`config.mk`:
```
export PLATFORM = ihp-sg13g2
export DESIGN_NAME = led_seq_ctrl
export DESIGN_NICKNAME = d
export VERILOG_FILES = /design/src/rtl/led_seq_pkg.sv /design/src/rtl/led_seq_ctrl_btn_debounce.sv /design/src/rtl/led_seq_ctrl.sv
export SDC_FILE = /design/constraint.sdc
export NUM_CORES = 1
export LEC_CHECK = 0
export ABC_AREA = 1
export BUFFER_PORTS_ARGS = -buffer_cell sg13g2_buf_4
export CORE_MARGIN = 20
export CORE_UTILIZATION = 60
export CTS_CLUSTER_DIAMETER = 200
export CTS_CLUSTER_SIZE = 6
export DETAILED_ROUTE_END_ITERATION = 16
export HOLD_SLACK_MARGIN = 0.02
export PLACE_DENSITY_LB_ADDON = 0.08
export SYNTH_ARGS = -nofsm -noshare
export SYNTH_HDL_FRONTEND = slang
export SYNTH_HIERARCHICAL = 1
export SYNTH_SLANG_ARGS = --single-unit
```
`constraint.sdc`:
```
create_clock -name i_clk -period 3.93 [get_ports i_clk]
set_input_delay 0.1965 -clock i_clk [delete_from_list [all_inputs] [get_ports i_clk]]
set_output_delay 0.1965 -clock i_clk [all_outputs]
set_load 0.02 [all_outputs]
```
`src/rtl/led_seq_pkg.sv`:
```
// Shared state encodings, speed-select codes and step-period helper for the LED sequencer.
// Pure definitions; no logic.
package led_seq_pkg;

  localparam logic [1:0] ST_IDLE  = 2'd0;
  localparam logic [1:0] ST_RUN   = 2'd1;
  localparam logic [1:0] ST_PAUSE = 2'd2;

  localparam logic [1:0] SPD_X1 = 2'd0;
  localparam logic [1:0] SPD_X2 = 2'd1;
  localparam logic [1:0] SPD_X4 = 2'd2;
  localparam logic [1:0] SPD_X8 = 2'd3;

  // Terminal prescaler count for a speed code; a zero-length period clamps to 0.
  function automatic logic [31:0] step_limit(input int unsigned div, input logic [1:0] spd);
    logic [31:0] w_period;
    w_period = 32'(div) >> spd;
    return (w_period == 32'd0) ? 32'd0 : w_period - 32'd1;
  endfunction

endpackage

```
`src/rtl/led_seq_ctrl_btn_debounce.sv`:
```
// Button conditioner: 2-FF synchroniser, stability counter, 1-cycle press pulse.
// Pulse appears DEB_CYCLES+2 cycles after a stable raw press; no backpressure.
module btn_debounce #(
  parameter int unsigned DEB_CYCLES = 270_000
) (
  input  logic i_clk,
  input  logic i_rst_n,
  input  logic i_btn_n,
  output logic o_press
);

  localparam int unsigned   CW     = $clog2(DEB_CYCLES + 1);
  localparam logic [CW-1:0] C_LAST = CW'(DEB_CYCLES - 1);

  logic          r_sync1;
  logic          r_sync2;
  logic          r_stable;
  logic [CW-1:0] r_cnt;
  logic          r_press;

  always_ff @(posedge i_clk or negedge i_rst_n) begin
    if (!i_rst_n) begin
      r_sync1  <= 1'b1;
      r_sync2  <= 1'b1;
      r_stable <= 1'b1;
      r_cnt    <= '0;
      r_press  <= 1'b0;
    end else begin
      r_sync1 <= i_btn_n;
      r_sync2 <= r_sync1;
      r_press <= 1'b0;
      // Any sample matching the accepted level restarts the stability window.
      if (r_sync2 == r_stable) begin
        r_cnt <= '0;
      end else if (r_cnt == C_LAST) begin
        r_cnt    <= '0;
        r_stable <= r_sync2;
        r_press  <= ~r_sync2;
      end else begin
        r_cnt <= r_cnt + CW'(1);
      end
    end
  end

  assign o_press = r_press;

endmodule

```
`src/rtl/led_seq_ctrl.sv`:
```
// Run/pause/direction/speed sequencer producing the LED pattern step index.
// step_tick is registered alongside the new step_idx; buttons act one cycle after their press pulse.
module led_seq_ctrl #(
  parameter int unsigned TICK_DIV   = 13_500_000,
  parameter int unsigned N_STEPS    = 10,
  parameter int unsigned IDX_W      = 6,
  parameter int unsigned DEB_CYCLES = 270_000
) (
  input  logic             i_clk,
  input  logic             i_rst_n,
  input  logic             i_btn_run_n,
  input  logic             i_btn_dir_n,
  input  logic [1:0]       i_spd,
  output logic [IDX_W-1:0] o_step_idx,
  output logic             o_step_tick,
  output logic             o_running,
  output logic             o_dir_up
);

  import led_seq_pkg::*;

  localparam int unsigned      PW       = (TICK_DIV > 1) ? $clog2(TICK_DIV) : 1;
  localparam logic [IDX_W-1:0] IDX_LAST = IDX_W'(N_STEPS - 1);

  logic             w_run_press;
  logic             w_dir_press;
  logic [31:0]      w_limit;
  logic             w_hit;
  logic [IDX_W-1:0] w_idx_next;

  logic [1:0]       r_state;
  logic [PW-1:0]    r_presc;
  logic [IDX_W-1:0] r_idx;
  logic             r_tick;
  logic             r_dir;

  btn_debounce #(.DEB_CYCLES(DEB_CYCLES)) u_deb_run (
    .i_clk   (i_clk),
    .i_rst_n (i_rst_n),
    .i_btn_n (i_btn_run_n),
    .o_press (w_run_press)
  );

  btn_debounce #(.DEB_CYCLES(DEB_CYCLES)) u_deb_dir (
    .i_clk   (i_clk),
    .i_rst_n (i_rst_n),
    .i_btn_n (i_btn_dir_n),
    .o_press (w_dir_press)
  );

  // Greater-or-equal lets a speed increase that undercuts the count wrap at once.
  assign w_limit = step_limit(TICK_DIV, i_spd);
  assign w_hit   = (32'(r_presc) >= w_limit);

  always_comb begin
    w_idx_next = r_idx;
    if (r_dir) begin
      w_idx_next = (r_idx == IDX_LAST) ? '0 : r_idx + IDX_W'(1);
    end else begin
      w_idx_next = (r_idx == '0) ? IDX_LAST : r_idx - IDX_W'(1);
    end
  end

  always_ff @(posedge i_clk or negedge i_rst_n) begin
    if (!i_rst_n) begin
      r_state <= ST_IDLE;
      r_presc <= '0;
      r_idx   <= '0;
      r_tick  <= 1'b0;
      r_dir   <= 1'b1;
    end else begin
      r_tick <= 1'b0;
      if (w_dir_press) begin
        r_dir <= ~r_dir;
      end
      case (r_state)
        ST_IDLE: begin
          r_presc <= '0;
          if (w_run_press) r_state <= ST_RUN;
        end
        ST_RUN: begin
          // Pause beats a coincident step; the count is frozen for resume.
          if (w_run_press) begin
            r_state <= ST_PAUSE;
          end else if (w_hit) begin
            r_presc <= '0;
            r_idx   <= w_idx_next;
            r_tick  <= 1'b1;
          end else begin
            r_presc <= r_presc + PW'(1);
          end
        end
        ST_PAUSE: begin
          if (w_run_press) r_state <= ST_RUN;
        end
        default: r_state <= ST_IDLE;
      endcase
    end
  end

  assign o_step_idx  = r_idx;
  assign o_step_tick = r_tick;
  assign o_running   = (r_state == ST_RUN);
  assign o_dir_up    = r_dir;

endmodule

```
==> impl_metrics.env, run 1 <==
export IMPL_status="finished, violations left"
export IMPL_violations="max-fanout violations"
export IMPL_yosys_top_cells_count="82 x nand2_1, 80 x dfrbpq_1, 71 x inv_1"
export IMPL_end_kind="flop"
export IMPL_die_height_um=153
export IMPL_drc=0
export IMPL_port_buffers=14
export IMPL_ir_drop_mv=2.21
export IMPL_grt_max_degree=17
export IMPL_max_cap_violations=0
export IMPL_taps=0
export IMPL_p_leak_uw=0.283
export IMPL_drt_metal2_wl_mm=5.82
export IMPL_yosysMostFrequentCell="nand2_1"
export IMPL_clock_fmax_mhz=559
export IMPL_worstMarginPinSlew_ns=0.284
export IMPL_cts_buffers=17
export IMPL_finalSetupViolCount=0
export IMPL_antenna_cells=0
export IMPL_synthTopCellsByArea="dfrbpq_1 51%, nand2_1 7.7%, nor2_1 5.9%, inv_1 5.0%, nor3_1 3.9%"
export IMPL_stdcell_count=560
export IMPL_antenna_found_initial=0
export IMPL_synth_cell_type_count=31
export IMPL_finalMaxSlewViolations=0
export IMPL_post_cts_resized=0
export IMPL_cp_arrival_ns=2.00
export IMPL_worstSetupPathType="reg2reg"
export IMPL_cts_tree="built"
export IMPL_clk_latency_ns=0.33
export IMPL_cp_start_kind="flop"
export IMPL_powerDensity_nw_per_um2=195
export IMPL_area_growth_pct=9.19
export IMPL_dp_final_hpwl_mm=8.25
export IMPL_place_congestion=0.474
export IMPL_ys_seq_area_share_pct=50.8
export IMPL_layout_drive_gt1_share_pct=12.9
export IMPL_clock_sinks=80
export IMPL_cts_root_buf="buf_4"
export IMPL_ys_warn_count=5
export IMPL_r2r_slack_ns=2.14
export IMPL_syn_area_um2=7720
export IMPL_yosys_register_bits=80
export IMPL_drv_fanout=1
export IMPL_grt_usage_pct=6.65
export IMPL_synth_ff_type="dfrbpq_1"
export IMPL_finalCritPeriodShare_pct=45.6
export IMPL_via_per_inst=6.00
export IMPL_maxSlewHeadroom_pct=88.7
export IMPL_syn_area_per_cell_um2=15.2
export IMPL_hp_class="in2async"
export IMPL_synthCells=509
export IMPL_die_width_um=153
export IMPL_tns_ns=0
export IMPL_first_global_vias=3420
export IMPL_grt_pass1_wl_mm=18.7
export IMPL_rsz0062_at_grt="no"
export IMPL_required_ns=4.14
export IMPL_routed_wl_mm=10.9
export IMPL_core_area_um2=12400
export IMPL_overflow=0
export IMPL_dr_wl_metal4_um=144
export IMPL_period_minus_slack_ns=1.79
export IMPL_vias=3358
export IMPL_synth_top_area_share_pct=50.8
export IMPL_drtIter0Drc=175
export IMPL_cp_max_fo=5
export IMPL_row_count=29
export IMPL_synth_nets=515
export IMPL_wl_per_cell_um=19.4
export IMPL_metal3_length_mm=4.89
export IMPL_start_util_pct=62.4
export IMPL_finalHoldViolations=0
export IMPL_drtAntennaViolNets=0
export IMPL_die_area_um2=23500
export IMPL_drt_pass1_iter_count=4
export IMPL_clk_path_buf_depth=2
export IMPL_skew_ns=0.00330
export IMPL_cts_clk_slew_worst_paths_ns=0.03
export IMPL_htree_levels=4
export IMPL_placedCellCount=541
export IMPL_final_nets=568
export IMPL_ioPinCount=15
export IMPL_synth_area_leader_cell="dfrbpq_1"
[per-stage QoR]
stage	power (µW)	utilization [%]	hold slack, ns	cell area (µm²)	setup slack, ns
after floorplan	1130	-	0.184	7720	2.46
final	1650	68.2	0.0559	8430	2.14
after global placement	1150	64.7	0.185	8010	1.97
after global routing	1690	68.2	0.0305	8430	1.97
after detailed placement	1150	64.7	0.184	8010	1.91
after CTS	1660	68.2	0.0426	8430	2.15
[layout make-up]
class                           count  area (µm²)
Clock buffer                       17         392
Fill cell                         615        3940
Inverter                           74         419
Multi-Input combinational cell    349        3290
Sequential cell                    80        3920
Timing Repair Buffer               40         410
[repair_timing]
action	in CTS	in global routing
hold buffers	2	0
setup buffers	0	0
hold endpoints to repair	2	0
[layer usage]
layer	GRT usage, %	up-vias	part of all wire (%)
Metal3	10.8	39	45
Metal4	0	0	1.3
Metal1	-	1826	-
Metal2	16.5	1493	54
Metal5	0	-	0
[power breakdown]
| group | internal [µW] | total [µW] | switching (µW) |
|---|---|---|---|
| registers | 1110 | 1110 | 2.44 |
| clock network | 306 | 503 | 196 |
| logic | 11.3 | 35.9 | 24.5 |
[worst paths after layout]
path	cells after the start	end	from
worst max-delay path	9	u_deb_run/r_cnt[18]	u_deb_run/r_cnt[0]
worst min-delay path	1	u_deb_run/r_cnt[10]	i_rst_n
worst max register to register	9	u_deb_run/r_cnt[18]	u_deb_run/r_cnt[0]
worst min register to register	0	u_deb_dir/r_sync2	u_deb_dir/r_sync1
max in group asynchronous	5	o_step_idx[5]	i_rst_n
min in group i_clk	0	u_deb_dir/r_sync2	u_deb_dir/r_sync1
[flip-flops by register name, summed over array words and instances, names as in the netlist]
register,flops
u_deb_dir/r_sync1,1
u_deb_dir/r_sync2,1
o_step_tick,1
o_step_idx,6
u_deb_run/r_sync2,1
u_deb_dir/r_cnt,19
u_deb_run/o_press,1
r_presc,24
u_deb_run/r_sync1,1
u_deb_dir/o_press,1
r_state,2
u_deb_dir/r_stable,1
u_deb_run/r_cnt,19
o_dir_up,1
u_deb_run/r_stable,1
[cells in the final DEF, fill, tap and decap left out]
master and instances:
nand2_1 82, dfrbpq_1 80, inv_1 71, nor2_1 63
nor3_1 33, nand3_1 24, buf_1 24, a21oi_1 20
nand4_1 18, xnor2_1 17, buf_8 16, o21ai_1 15
buf_4 15, a21oi_2 12, nand2_2 9, xor2_1 9
nor3_2 7, nor2b_1 7, nor2_2 6, nand2b_1 6
a22oi_1 5, nor4_1 5, inv_2 2, nand3b_1 2
dlygate4sd3_1 2, and2_1 2, nor2b_2 2, inv_8 1
a221oi_1 1, nor4_2 1, mux2_1 1, and3_1 1
nand2b_2 1
[worst max-delay path, cell delays in order, from the launching register on]
cell,delay [ns]
dfrbpq_1,0.21
nand3_1,0.15
nor3_2,0.16
nand4_1,0.21
nor3_2,0.16
nand4_1,0.29
nor3_2,0.19
nand3_1,0.14
nand2_1,0.06
nor2b_2,0.10
[cell families (layout without fill, tap and decap cells)]
kind of cell | count (synthesis) | in the layout | synth area share [%]
xor+xnor | 26 | 26 | 4.89
mux | 1 | 1 | 0.235
buf+inv | 80 | 131 | 6.63
simple gates | 269 | 269 | 30.2
flops | 80 | 80 | 50.8
compound gates | 53 | 53 | 7.26
Power figures use the tool's default switching activity.
==> run 2: changes to the inputs <==
Settings changed: ABC_AREA 1 to 0.
Clock period 3.93 ns to 1.81 ns, I/O delays scaled along.
==> run 2 against run 1 <==
The flow still finishes with violations (max-fanout violations). Synthesized cell count unchanged. Combinational power rose by 120%. Critical path depth did not move. Critical endpoint is now r_presc[23]. Largest cell class unchanged. Final cell count is 0.54% higher.
==> impl_metrics.env, run 2 <==
export IMPL_p_leak_uw=0.315
export IMPL_cts_root_buf="buf_4"
export IMPL_die_width_um=157
export IMPL_drtIter0Drc=224
export IMPL_hp_class="reg2reg"
export IMPL_required_ns=2.01
export IMPL_status="finished, violations left"
export IMPL_finalMaxSlewViolations=0
export IMPL_grt_usage_pct=7.58
export IMPL_area_growth_pct=8.13
export IMPL_syn_area_um2=8260
export IMPL_core_area_um2=13300
export IMPL_die_height_um=157
export IMPL_crit_chain="and2_1 > nand4_1 > buf_1 > nor4_2 > and4_1 > and2_2 > nand4_1 > xor2_1 > nor3_2"
export IMPL_synth_area_leader_cell="dfrbpq_1"
export IMPL_cp_max_fo=5
export IMPL_antenna_found_initial=0
export IMPL_whs_ns=0.196
export IMPL_wl_per_cell_um=23.1
export IMPL_crit_slowest_cell="and4_1"
export IMPL_end_kind="flop"
export IMPL_yosysMostFrequentCell="dfrbpq_1"
export IMPL_drc=0
export IMPL_final_nets=571
export IMPL_drtAntennaViolNets=0
export IMPL_placedCellCount=543
export IMPL_synth_top_area_share_pct=47.5
export IMPL_ys_warn_count=5
export IMPL_tns_ns=0
export IMPL_antenna_cells=0
export IMPL_ioPinCount=15
export IMPL_cts_clk_slew_worst_paths_ns=0.03
export IMPL_largest_register="r_presc"
export IMPL_synthTopCellsByArea="dfrbpq_1 47%, o21ai_1 4.3%, xnor2_1 4.0%, nand4_1 3.8%, nor2_1 3.8%"
export IMPL_ir_drop_mv=7.15
export IMPL_drt_pass1_iter_count=4
export IMPL_vias=3799
export IMPL_finalCritPeriodShare_pct=94.0
export IMPL_synthCells=509
export IMPL_cp_top_family="simple AND/OR/NAND/NOR gates"
export IMPL_powerDensity_nw_per_um2=402
export IMPL_place_congestion=0.499
export IMPL_ys_seq_area_share_pct=47.5
export IMPL_synth_nets=515
export IMPL_largest_register_ffs=24
export IMPL_design_area_um2=8930
export IMPL_reg_largest_list="r_presc x24, u_deb_dir/r_cnt x19, u_deb_run/r_cnt x19"
export IMPL_clk_path_buf_depth=2
export IMPL_cp_arrival_ns=1.90
export IMPL_layout_drive_gt1_share_pct=7.82
export IMPL_start_util_pct=62.2
export IMPL_via_per_inst=6.75
export IMPL_max_cap_violations=0
export IMPL_worstSetupPathType="reg2reg"
export IMPL_taps=0
export IMPL_grt_max_degree=17
export IMPL_finalHoldViolations=0
export IMPL_synth_ff_type="dfrbpq_1"
export IMPL_dpl_instance_area_um2=8490
export IMPL_mostFrequentLayoutCells="80 x dfrbpq_1, 43 x nor2_1, 39 x o21ai_1, 39 x buf_1, 33 x nand2_1"
export IMPL_first_global_vias=3802
export IMPL_utilization_pct=67.2
export IMPL_overflow=0
export IMPL_die_area_um2=24700
export IMPL_cp_start_kind="flop"
export IMPL_worst_path_buf_inv=1
export IMPL_yosys_top_cells_count="80 x dfrbpq_1, 43 x nor2_1, 39 x o21ai_1"
export IMPL_period_minus_slack_ns=1.70
export IMPL_maxSlewHeadroom_pct=85.4
export IMPL_worstMarginPinSlew_ns=0.367
export IMPL_htree_levels=4
export IMPL_synth_cell_type_count=34
export IMPL_port_buffers=14
export IMPL_yosys_register_bits=80
export IMPL_stdcell_count=563
export IMPL_rsz0062_at_grt="no"
export IMPL_clk_latency_ns=0.33
export IMPL_cts_buffers=17
export IMPL_violations="max-fanout violations"
export IMPL_clock_fmax_mhz=588
export IMPL_skew_ns=0.00538
export IMPL_slowest_delay_ns=0.23
export IMPL_grt_pass1_wl_mm=22.2
export IMPL_clock_sinks=80
export IMPL_drv_fanout=1
export IMPL_cts_tree="built"
export IMPL_final_common_cell="dfrbpq_1"
export IMPL_finalSetupViolCount=0
export IMPL_dp_final_hpwl_mm=9.53
export IMPL_cp_common_cell="nand4_1"
export IMPL_row_count=30
export IMPL_routed_wl_mm=13.0
export IMPL_syn_area_per_cell_um2=16.2
-- run 2: cell types whose count changed after synthesis, moves of 10 or more --
cell and delta:
a21oi_2 -11, xor2_1 +11, nand2_1 -49, nor2_1 -20, inv_1 -41, nor4_1 +10, o21ai_1 +24, nand4_1 +11
-- run 2: final timing paths --
check,slack (ns),to,depth (start not counted),from
worst min-delay path,0.20,u_deb_dir/r_sync2,0,u_deb_dir/r_sync1
worst max-delay path,0.11,r_presc[23],9,r_presc[11]
worst min register to register,0.20,u_deb_dir/r_sync2,0,u_deb_dir/r_sync1
min in group asynchronous,0.34,u_deb_run/r_sync1,2,i_rst_n
max in group asynchronous,0.85,r_presc[2],5,i_rst_n
worst max register to register,0.11,r_presc[23],9,r_presc[11]
-- run 2: report_power, final --
group	internal (µW)	switching, µW
clock network	664	436
registers	2400	10.3
logic	27.8	49.5
total	3090	496
-- run 2: metrics by stage --
stage | worst slack [ns] | power [µW]
detailed placement | 0.140 | 2510
finish | 0.108 | 3590
CTS | 0.115 | 3610
floorplan | 0.324 | 2470
global placement | 0.169 | 2500
global route | 0.00831 | 3680
-- run 2: cells by family (layout without fill, tap and decap cells) --
logic type / after synthesis / after routing / synth area share [%]
compound gates: 87 / 87 / 10.4
xor+xnor: 43 / 43 / 7.56
buf+inv: 56 / 110 / 6.20
flops: 80 / 80 / 47.5
mux: 2 / 2 / 0.439
simple gates: 241 / 241 / 27.9
-- run 2: timing repair --
action,4_1_cts,5_1_grt
setup endpoints to repair,0,1
setup buffers,0,0
hold buffers,3,0
resized for setup,0,0
hold endpoints to repair,6,0
-- run 2: area by class of cell --
class                           count  area [µm²]
Fill cell                         655        4350
Sequential cell                    80        3920
Multi-Input combinational cell    373        3830
Timing Repair Buffer               63         628
Clock buffer                       17         392
Inverter                           30         163
-- run 2: routing by layer --
layer,vias to the layer above,wire length [µm],GRT usage [%]
Metal1,1969,-,-
Metal3,93,5480,11.3
Metal2,1735,7080,19.9
Metal4,2,413,0.0937
Metal5,-,0,0
-- run 2: worst register-to-register path, delay by kind of cell, from the launching register on --
kind          cells  stage delay, ns
buf+inv           1            0.15
flops             1            0.20
xor+xnor          1            0.15
simple gates      7            1.07
==> run 3: changes to the inputs <==
Settings changed: SETUP_SLACK_MARGIN set to 0.3.
==> run 3 against run 2 <==
The flow still finishes with violations (max-fanout violations). Core utilization increased by 3.3 points. Global-route usage increased by 0.25 points. Combinational power about the same. Final cell count increased by 3.6%. Via count increased by 3.3%. Non-clock buffer count increased by 20. Critical path depth increased by 1. Register-to-register slack improved by 0.12 ns. Sequential share of layout area decreased by 1.9 points. Wire length increased by 5.9%. First-iteration DRC count increased by 2.7%. Critical endpoint is now r_presc[1]. Largest power group unchanged.
==> impl_metrics.env, run 3 (synthesis gave the netlist of run 2 again) <==
export IMPL_whs_path_depth=0
export IMPL_ioPinCount=15
export IMPL_period_minus_slack_ns=1.59
export IMPL_end_kind="flop"
export IMPL_cp_top_family="simple AND/OR/NAND/NOR gates"
export IMPL_cp_max_fo=7
export IMPL_vias=3926
export IMPL_clk_latency_ns=0.33
export IMPL_row_count=30
export IMPL_wl_per_cell_um=23.6
export IMPL_r2r_slack_ns=0.22
export IMPL_drtIter0Drc=230
export IMPL_stdcell_count=583
export IMPL_maxSlewHeadroom_pct=85.4
export IMPL_largest_register="r_presc"
export IMPL_finalMaxSlewViolations=0
export IMPL_skew_ns=0.00516
export IMPL_worstSetupPathType="reg2reg"
export IMPL_clk_path_buf_depth=2
export IMPL_worstMarginPinSlew_ns=0.366
export IMPL_setup_slack_ns=0.224
export IMPL_via_per_inst=6.73
export IMPL_finalCritPeriodShare_pct=87.6
export IMPL_metal3_length_mm=5.64
export IMPL_powerDensity_nw_per_um2=383
export IMPL_worst_path_buf_inv=2
export IMPL_cp_start_kind="flop"
export IMPL_cts_clk_slew_worst_paths_ns=0.03
export IMPL_top_layer="Metal4"
export IMPL_drt_metal2_wl_mm=7.52
export IMPL_dpl_worst_slack_ns=0.140
export IMPL_drc=0
export IMPL_clock_sinks=80
export IMPL_layout_drive_gt1_share_pct=14.6
export IMPL_mostFrequentLayoutCells="72 x dfrbpq_1, 49 x buf_1, 42 x nor2_1"
export IMPL_hp_class="reg2reg"
export IMPL_antenna_cells=0
export IMPL_crit_cells=10
export IMPL_htree_levels=4
export IMPL_taps=0
export IMPL_clock_fmax_mhz=631
export IMPL_cts_buffers=17
export IMPL_drtAntennaViolNets=0
export IMPL_tns_ns=0
export IMPL_cts_tree="built"
export IMPL_largest_register_ffs=24
export IMPL_die_height_um=157
export IMPL_antenna_found_initial=0
export IMPL_crit_chain="nand2_1 > or4_1 > a221oi_1 > nand4_1 > buf_1 > nand3_1 > a21o_1 > and2_2 > buf_8 > nor3_1"
export IMPL_required_ns=2.01
export IMPL_slowest_delay_ns=0.22
export IMPL_grt_pass1_wl_mm=22.9
export IMPL_core_area_um2=13300
export IMPL_port_buffers=14
export IMPL_routed_wl_mm=13.7
export IMPL_dp_final_hpwl_mm=9.53
export IMPL_finalSetupViolCount=0
export IMPL_final_common_cell="dfrbpq_1"
export IMPL_grt_max_degree=17
export IMPL_area_growth_pct=13.4
export IMPL_die_width_um=157
export IMPL_crit_slowest_cell="dfrbpq_2"
export IMPL_p_leak_uw=0.294
export IMPL_max_cap_violations=0
export IMPL_first_global_vias=3865
export IMPL_reg_largest_list="r_presc x24, u_deb_dir/r_cnt x19, u_deb_run/r_cnt x19"
export IMPL_overflow=0
export IMPL_drt_pass1_iter_count=4
export IMPL_dr_wl_metal4_um=581
export IMPL_grt_usage_pct=7.83
export IMPL_reg2reg_depth=10
export IMPL_status="finished, violations left"
export IMPL_drv_fanout=1
export IMPL_placedCellCount=543
export IMPL_die_area_um2=24700
export IMPL_violations="max-fanout violations"
export IMPL_place_congestion=0.499
export IMPL_whs_ns=0.197
export IMPL_finalHoldViolations=0
export IMPL_rsz0062_at_grt="yes"
export IMPL_ir_drop_mv=5.78
export IMPL_final_nets=591
export IMPL_cp_arrival_ns=1.79
export IMPL_start_util_pct=62.2
export IMPL_cts_root_buf="buf_4"
export IMPL_finalPower_uw=3580
## run 3: cell types whose count changed in the layout (fill, tap and decap cells not counted), sizes merged
cell and change:
buf +20
## run 3: layout make-up
| class | instances | area, µm² |
|---|---|---|
| Fill cell | 634 | 3920 |
| Inverter | 30 | 163 |
| Clock buffer | 17 | 392 |
| Multi-Input combinational cell | 373 | 3990 |
| Timing Repair Buffer | 83 | 878 |
| Sequential cell | 80 | 3930 |
## run 3: per-stage QoR
stage / cell area (µm²) / util, %
after floorplan: 8260 / -
after global placement: 8490 / 63.9
after detailed placement: 8490 / 63.9
after CTS: 9090 / 68.4
after global routing: 9360 / 70.5
final: 9360 / 70.5
## run 3: worst reg2reg max path, delay by kind of cell (launching register included)
family	cells	stage delay [ns]
and+or+nand+nor	6	0.71
AOI/OAI and AO/OA	2	0.30
DFF	1	0.22
buffers and inverters	2	0.22
## run 3: report_power, final
| part | switching [µW] | internal, µW | total [µW] |
|---|---|---|---|
| combinational | 49.5 | 27.8 | 77.3 |
| sequential | 10.4 | 2400 | 2410 |
| clock | 432 | 664 | 1100 |
## run 3: path summary, 6_finish.rpt
path                                    from           endpoint
setup / recovery                  r_presc[7]         r_presc[1]
hold / removal             u_deb_dir/r_sync1  u_deb_dir/r_sync2
setup reg to reg                  r_presc[7]         r_presc[1]
hold reg to reg            u_deb_dir/r_sync1  u_deb_dir/r_sync2
max in group asynchronous            i_rst_n         r_presc[2]
min in group asynchronous            i_rst_n  u_deb_run/r_sync1
## run 3: layer usage
metal / global-route usage (%) / up-vias
Metal1: - / 2010
Metal2: 20.8 / 1797
Metal3: 11.5 / 119
Metal4: 0.150 / 0
Metal5: 0 / -
## run 3: what timing repair did
item,in CTS,in global routing
gates cloned,0,0
pin swaps,9,21
hold endpoints to repair,6,0
hold buffers,3,0
gates resized for setup,16,31
endpoints found under the setup margin,29,30
setup buffers,13,7
